--- config.mk ---
export PLATFORM = ihp-sg13g2
export DESIGN_NAME = pipeline_hazard_ctrl
export DESIGN_NICKNAME = d
export VERILOG_FILES = /design/src/rtl/pipeline_hazard_ctrl.sv
export SDC_FILE = /design/constraint.sdc
export NUM_CORES = 1
export LEC_CHECK = 0
export BUFFER_PORTS_ARGS = -buffer_cell sg13g2_buf_2
export CORE_ASPECT_RATIO = 1.2
export CORE_MARGIN = 24
export CORE_UTILIZATION = 25
export DETAILED_ROUTE_END_ITERATION = 6
export PLACE_DENSITY_LB_ADDON = 0.1
export REMOVE_ABC_BUFFERS = 1
export SYNTH_ARGS = -nofsm -noshare
export SYNTH_HDL_FRONTEND = slang
export SYNTH_SLANG_ARGS = --single-unit
--- constraint.sdc ---
create_clock -name clk -period 3.4 [get_ports clk]
set_input_delay 0.34 -clock clk [delete_from_list [all_inputs] [get_ports clk]]
set_output_delay 0.34 -clock clk [all_outputs]
set_load 0.02 [all_outputs]
--- src/rtl/pipeline_hazard_ctrl.sv ---
// Hazard controller for the 5-stage pipeline: EX forwarding selects,
// load-use stall sequencing, branch flush and saturating perf counters.
module pipeline_hazard_ctrl #(
   parameter int REG_ADDR_W = 5,
   parameter int CNT_W      = 32,
   parameter int LOAD_STALL = 1
) (
   input  logic                  clk,
   input  logic                  rst,
   input  logic [REG_ADDR_W-1:0] id_rs,
   input  logic [REG_ADDR_W-1:0] id_rt,
   input  logic                  id_uses_rs,
   input  logic                  id_uses_rt,
   input  logic [REG_ADDR_W-1:0] ex_rs,
   input  logic [REG_ADDR_W-1:0] ex_rt,
   input  logic [REG_ADDR_W-1:0] ex_rd,
   input  logic                  ex_mem_read,
   input  logic [REG_ADDR_W-1:0] mem_rd,
   input  logic                  mem_reg_write,
   input  logic [REG_ADDR_W-1:0] wb_rd,
   input  logic                  wb_reg_write,
   input  logic                  mem_pc_src,
   input  logic                  wb_valid,
   output logic [1:0]            fwd_a,
   output logic [1:0]            fwd_b,
   output logic                  pc_write,
   output logic                  if_id_write,
   output logic                  id_ex_bubble,
   output logic                  if_id_flush,
   output logic                  id_ex_flush,
   output logic                  ex_mem_flush,
   output logic                  stall_state,
   output logic [CNT_W-1:0]      cycle_cnt,
   output logic [CNT_W-1:0]      retire_cnt,
   output logic [CNT_W-1:0]      stall_cnt,
   output logic [CNT_W-1:0]      flush_cnt
);

   localparam logic [0:0] RUN      = 1'b0;
   localparam logic [0:0] LU_STALL = 1'b1;

   logic [0:0] state, state_nx;
   logic [3:0] remain, remain_nx;
   logic       lu, stall, flush;
   logic       mem_hit_a, mem_hit_b, wb_hit_a, wb_hit_b;

   // Operand forwarding; the younger EX/MEM result wins over MEM/WB
   always_comb begin
      mem_hit_a = mem_reg_write && (mem_rd != '0) && (mem_rd == ex_rs);
      mem_hit_b = mem_reg_write && (mem_rd != '0) && (mem_rd == ex_rt);
      wb_hit_a  = wb_reg_write && (wb_rd != '0) && (wb_rd == ex_rs);
      wb_hit_b  = wb_reg_write && (wb_rd != '0) && (wb_rd == ex_rt);
      fwd_a = 2'b00;
      fwd_b = 2'b00;
      if (!rst) begin
         if (mem_hit_a)     fwd_a = 2'b10;
         else if (wb_hit_a) fwd_a = 2'b01;
         if (mem_hit_b)     fwd_b = 2'b10;
         else if (wb_hit_b) fwd_b = 2'b01;
      end
   end

   // Load-use detection, stall/flush outputs and next-state selection
   always_comb begin
      lu = ex_mem_read && (ex_rd != '0) &&
           ((id_uses_rs && (ex_rd == id_rs)) ||
            (id_uses_rt && (ex_rd == id_rt)));
      flush = !rst && mem_pc_src;
      stall = !rst && !mem_pc_src &&
              ((state == LU_STALL) || lu);
      pc_write     = !stall;
      if_id_write  = !stall;
      id_ex_bubble = stall;
      if_id_flush  = flush;
      id_ex_flush  = flush;
      ex_mem_flush = flush;
      stall_state  = (state == LU_STALL);
      state_nx  = state;
      remain_nx = remain;
      if (mem_pc_src) begin
         state_nx  = RUN;
         remain_nx = 4'd0;
      end else if (state == RUN) begin
         if (lu && (LOAD_STALL > 1)) begin
            state_nx  = LU_STALL;
            remain_nx = 4'(LOAD_STALL - 1);
         end
      end else begin
         if (remain <= 4'd1) begin
            state_nx  = RUN;
            remain_nx = 4'd0;
         end else begin
            remain_nx = remain - 4'd1;
         end
      end
   end

   // FSM state and remaining-stall register
   always_ff @(posedge clk) begin
      if (rst) begin
         state  <= RUN;
         remain <= 4'd0;
      end else begin
         state  <= state_nx;
         remain <= remain_nx;
      end
   end

   // Saturating performance counters
   always_ff @(posedge clk) begin
      if (rst) begin
         cycle_cnt  <= '0;
         retire_cnt <= '0;
         stall_cnt  <= '0;
         flush_cnt  <= '0;
      end else begin
         if (cycle_cnt != '1)
            cycle_cnt <= cycle_cnt + CNT_W'(1);
         if (wb_valid && (retire_cnt != '1))
            retire_cnt <= retire_cnt + CNT_W'(1);
         if (!pc_write && (stall_cnt != '1))
            stall_cnt <= stall_cnt + CNT_W'(1);
         if (mem_pc_src && (flush_cnt != '1))
            flush_cnt <= flush_cnt + CNT_W'(1);
      end
   end

endmodule

# ---- After elaboration in Yosys (flattened, before gate mapping)
# Index checks and enable logic that the tools add are counted.
dict set report totals {
  regBits 133
  input_bits 44
  output_inout_bits 139
  elab_cells 57
}
dict set report classes {
  addsub 5
  magnitude_cmp 1
  n_eq_ne 10
  n_mux 8
  bitwise_logic 1
  reduce_logical 26
}
# cell count
set ops {}
lappend ops {{adder 32 x 1 -> 32 bit, second input constant} 4}
lappend ops {{inequality test 32 bit, second input constant} 4}
lappend ops {{equality test 5 bit} 6}
lappend ops {{logical AND 1 bit} 16}
lappend ops {{nonzero test 5 bit} 3}
lappend ops {{two-way mux 2 bit} 4}
lappend ops {{<= comparator 4 x 1 -> 1 bit, second input constant} 1}
lappend ops {{two-way mux 4 bit} 1}
lappend ops {{subtractor 4 x 1 -> 4 bit, second input constant} 1}
lappend ops {{zero test 1 bit} 3}
lappend ops {{two-way mux 1 bit} 3}
lappend ops {{OR reduction 3 bit} 1}
lappend ops {{logical OR 1 bit} 2}
lappend ops {{OR reduction 2 bit} 1}
lappend ops {{NOT 1 bit} 1}

# ---- Longest topological paths before layout
dict set report depth {
  ltp_word 7
  ltp_mapped 10
  mapped_depth_nobuf 7
}

# ---- Least setup slack after synthesis
# Ideal clock, no wire load.
dict set report synth_timing {
  kind {input-to-reg}
  start {input port ex_rd[3]}
  end {register stall_cnt[28]}
  setup_time_ns 0.122
  arrival_ns 1.379
  t_required_ns 3.278
  path_slack_ns 1.900
  path_stages 7
  path_buffers 1
  path_cell_list {xor2_1 nor4_1 a221oi_1 buf_4 nor3_2 and4_1 mux2_1}
}
dict set report synth_via {
  elab_chain_cells 7
  word_cells_on_any_way 11
  classes_between {eq/ne (2); reduce/logical (9)}
}
# item line
set synth_lines {}
lappend synth_lines {{start, declared} 16} ;# input logic [REG_ADDR_W-1:0] ex_rd,
lappend synth_lines {{equality test 5 bit, on equally long branches} {66, 67}}
lappend synth_lines {{logical AND 1 bit, on equally long branches} {66, 67}}
lappend synth_lines {{logical OR 1 bit} 66} ;# ((id_uses_rs && (ex_rd == id_rs)) ||
lappend synth_lines {{logical AND 1 bit (*)} 65} ;# lu = ex_mem_read && (ex_rd != '0) &&
lappend synth_lines {{logical OR 1 bit (*)} 70} ;# ((state == LU_STALL) || lu);
lappend synth_lines {{logical AND 1 bit (*)} 69} ;# stall = !rst && !mem_pc_src &&
lappend synth_lines {{logical AND 1 bit (*)} 121} ;# if (!pc_write && (stall_cnt != '1))
lappend synth_lines {{end signal, assigned} 122} ;# stall_cnt <= stall_cnt + CNT_W'(1);
lappend synth_lines {{end, declared} 35} ;# output logic [CNT_W-1:0] stall_cnt,
# Mark *: on every way between the ends. The rest lies on a longest branch, timed or not.
# A chain may end at the register's enable or synchronous reset.

# ---- Worst setup path in the final report
dict set report layout_timing {
  start {input port ex_rd[2]}
  end {output port id_ex_bubble}
}
dict set report layout_via {
  elab_chain_cells 6
  word_cells_on_any_way 10
  classes_between {eq/ne (2); reduce/logical (8)}
}
# item line
set layout_lines {}
lappend layout_lines {{equality test 5 bit, on equally long branches} {66, 67}}
lappend layout_lines {{logical AND 1 bit, on equally long branches} {66, 67}}
lappend layout_lines {{logical OR 1 bit} 66}
lappend layout_lines {{logical AND 1 bit (*)} 65}
lappend layout_lines {{logical OR 1 bit (*)} 70}
lappend layout_lines {{logical AND 1 bit (*)} 69}
lappend layout_lines {{end, declared} 28} ;# output logic id_ex_bubble,
# Marks and branches as above.

==> Flow_metrics.wiki <==
{| class="wikitable"
! Metric !! Value
|-
| Count of buffers added by post-CTS timing repair for setup || 0
|-
| Worst-Skew Late Latency || approximately 0.37 ns
|-
| Flip-flop cell with the highest count after synthesis || dfrbpq_1
|-
| Final ANT Viol Nets || 0
|-
| Area growth from synthesis to layout || 27.9%
|-
| Actual slew at the worst max-slew pin || around 0.46 ns
|-
| Number of maximum-capacitance constraint violations || 0
|-
| Routability congestion estimate || 0.531
|-
| Total chip power || 4260 uW
|-
| Count of input and output buffers || about 180
|-
| Share of post-route cells with drive strength above 1 || between 20% and 30%
|-
| Initial core utilization || between 20% and 30%
|-
| Number of well taps || 0
|-
| Overflow after GRT || 0
|-
| Timing-limited maximum frequency || 528 MHz
|-
| Number of distinct standard cells referenced by the synthesized netlist || 35
|-
| Metal4 layer usage reported by global route || 0%
|-
| Final clock skew || 0.00743 ns
|-
| Result of the run || finished with violations
|-
| Number of hold violations in the final report || 0
|-
| Ports || around 180
|-
| Clock power frac || between 40% and 50%
|-
| Share of total power in sequential cells || approximately 50%
|-
| Delay contributed by the slowest stage of the critical path || 0.37 ns
|-
| Cell-by-cell trace of the critical path || buf_2 -> xnor2_1 -> and2_1 -> a221oi_1 -> buf_1 -> or2_1 -> inv_1 -> buf_2
|-
| Pins over their fanout limit || 1
|-
| Number of storage elements in the synthesis netlist || between 100 and 150
|-
| Setup repair after global routing missed its margin || no
|-
| Number of buffers created by CTS || 49
|-
| Cell family contributing the most delay on the critical path || buffers and inverters
|-
| CTS clock-pin slew for the worst setup and hold paths || around 0.020 ns
|-
| Post-layout net count || 1,207
|-
| Reg-to-reg slack, setup || 1.53 ns
|-
| Violated checks || fanout limit
|-
| Final TNS setup || 0 ns
|-
| Area of the mapped netlist || 13,700 um^2
|-
| Largest net degree at the start of global routing || 17
|-
| Die X || 261 um
|-
| Filler cell count || 3,636
|-
| Clock period minus final worst setup slack || between 1.5 and 2 ns
|-
| Chip Height || slightly above 300 um
|-
| Detailed-placement wirelength estimate || ~25,000 um
|-
| Final setup fails || 0
|-
| Mean instance size in the synthesized netlist || roughly 17 um^2
|-
| Core Footprint || around 54,000 um^2
|-
| Number of buffer and inverter stages on the critical path || 4
|-
| Final core occ || roughly 32%
|-
| TritonCTS clock tree || done
|-
| Maximum vdd ir drop || approximately 3.4 mV
|-
| Ys Warns || 1
|-
| DRC violation total after the first TritonRoute iteration || between 200 and 250
|-
| Metal3 usage || under 10%
|-
| Number of DRC violations after detailed routing || 0
|-
| Cell row count || 67
|-
| Net switching fraction of the power || between 10% and 20%
|-
| Clock tree buffer depth || 3
|-
| Critical path launch point type || input port
|-
| Crit path kind || input port to primary output
|-
| Critical path's slowest cell || a221oi_1
|-
| Total wire length || 32,000 um
|-
| Arrival time reported for the critical path endpoint || roughly 1.6 ns
|-
| CTS H-tree lvls || 5
|-
| Max Slew Vio Count || 0
|-
| Sinks on the clock net || around 130
|-
| Critical Path Fanout Max || 6
|-
| Total vias in the final route || 6,219
|-
| Power per cell area || ~240 nW/um^2
|-
| Leak Pwr || 2.35 uW
|-
| Initial DRT Pass Iterations || 4
|-
| # resized after CTS || 0
|-
| Sequential area share after synthesis || a little under half
|-
| Antenna violations before repair || 0
|-
| Worst path required time || 3.06 ns
|-
| Per-cell routed wire length || approximately 27 um
|-
| Clock root buffer master || buf_8
|-
| Slew margin rel. || a little over 80%
|-
| Crit path capture type || primary output
|-
| Number of hold buffers added after CTS || 0
|-
| Metal2 track demand over resource in global routing || 12.9%
|-
| Area of the die || 79,500 um^2
|-
| Library cell appearing most often on the critical path || buf_2
|-
| Antenna diode count || 0
|-
| First-pass GRT wire length || 48,200 um
|-
| GRT Resource Usage Total || under 10%
|-
| Cells after Synth || just over 800
|-
| Int Power || 3570 uW
|-
| Share of total power in combinational logic || 2.7%
|-
| Hold Crit Class || input port to flop
|-
| Final Cycle Share || 55.7%
|-
| DR vias/cell || ~5.3
|-
| Most utilized layer in the global route result || Metal2
|-
| Vias in the first global route || ~6,600
|-
| Net switching component of the power || 684 uW
|}
## synth_stat cells, types with 2 or more instances
| cell | instances | area share [%] |
|---|---|---|
| dfrbpq_1 | 133 | 48 |
| nor2_1 | 120 | 6.4 |
| xor2_1 | 67 | 7.1 |
| nand3_1 | 51 | 3.4 |
| xnor2_1 | 48 | 5.1 |
| nand2_1 | 41 | 2.2 |
| nand4_1 | 39 | 3.1 |
| buf_1 | 33 | 1.8 |
| inv_1 | 31 | 1.2 |
| nor3_1 | 29 | 1.9 |
| a21oi_1 | 26 | 1.7 |
| and4_1 | 26 | 2.8 |
| nor4_1 | 26 | 2.1 |
| and2_1 | 25 | 1.7 |
| o21ai_1 | 19 | 1.3 |
| mux2_1 | 16 | 2.1 |
| and3_1 | 14 | 1.3 |
| buf_2 | 14 | 0.93 |
| nor2b_1 | 13 | 0.86 |
| or3_1 | 7 | 0.65 |
| buf_8 | 6 | 1.0 |
| or4_1 | 6 | 0.64 |
| buf_4 | 5 | 0.53 |
| nor3_2 | 4 | 0.48 |
| or2_1 | 4 | 0.27 |
| a21o_1 | 3 | 0.28 |
| nand2b_1 | 3 | 0.20 |
| nand3b_1 | 3 | 0.28 |
| a221oi_1 | 2 | 0.21 |
| nor2_2 | 2 | 0.16 |
| nor4_2 | 2 | 0.32 |
## final cells by class
type	instances	area, um^2	share of cell area, %
clock buffers	49	1500	8.61
clock inverters	5	27.2	0.156
repair buffers	216	1900	10.9
inverters	31	169	0.966
flip-flops and latches	133	6520	37.3
multi-input cells	599	6380	36.6
tie cells	133	965	5.53
## path summary, 6_finish.rpt
path / cells after the start / startpoint / end
worst max-delay path: 8 / ex_rd[2] / id_ex_bubble
worst min-delay path: 2 / rst / stall_cnt[31]$_SDFFE_PP0P_
worst max register to register: 7 / flush_cnt[9]$_SDFFE_PP0P_ / flush_cnt[5]$_SDFFE_PP0P_
worst min register to register: 2 / remain[3]$_SDFFE_PP0P_ / remain[3]$_SDFFE_PP0P_
## power groups by stage
| stage | sequential, uW | combinational [uW] | clock, uW |
|---|---|---|---|
| 3_3_place_gp | 2150 | 115 | 0 |
| 5_1_grt | 2130 | 129 | 2150 |
| 3_5_place_dp | 2150 | 115 | 0 |
| 4_1_cts | 2130 | 115 | 2060 |
| 2_1_floorplan | 2160 | 47.9 | 0 |
| 6_report | 2140 | 114 | 2010 |
## per-layer routing
layer	share of wire (%)	wire (um)	vias up
Metal1	-	-	3475
Metal2	55	17400	2724
Metal3	45	14500	20
Metal4	0.27	87	0
Metal5	0	0	-
## worst register-to-register path, stage delays in order (launching register included)
cell,delay (ns)
dfrbpq_1,0.23
nand4_1,0.28
nor4_2,0.31
nand4_1,0.46
buf_1,0.23
nand4_1,0.09
xor2_1,0.11
nor2_1,0.04
## metrics by stage
step	area [um^2]	setup WS, ns	hold slack, ns	std cells
after floorplan	14000	1.66	0.271	896
after global placement	15900	1.39	0.299	1112
after detailed placement	15900	1.38	0.298	1112
after CTS	17500	1.47	0.123	1166
after global routing	17500	1.28	0.134	1166
final	17500	1.50	0.149	1166
## placed cells by master (no fill, tap or decap), types with 29 or more instances in the layout
cell type  instances
buf_1             34
buf_2            182
buf_8             33
dfrbpq_1         133
inv_1             36
nand2_1           41
nand3_1           51
nand4_1           39
nor2_1           120
nor3_1            29
tiehi            133
xnor2_1           48
xor2_1            67
## kinds of logic after synthesis
kind of cell           after synthesis  share of synthesized area [%]
other                                1                         0.0531
buffers and inverters               89                           5.49
XOR/XNOR                           115                           12.2
multiplexers                        16                           2.13
AO/OA/AOI/OAI                       52                           3.67
AND/OR/NAND/NOR                    416                           28.7
flip-flops                         133                           47.7
## state kept, by name, summed over array words and instances (netlist names)
name and cells:
cycle_cnt 32, flush_cnt 32, stall_cnt 32, stall_state 1, remain 4, retire_cnt 32
No activity file was read; power rests on OpenSTA's default activity.
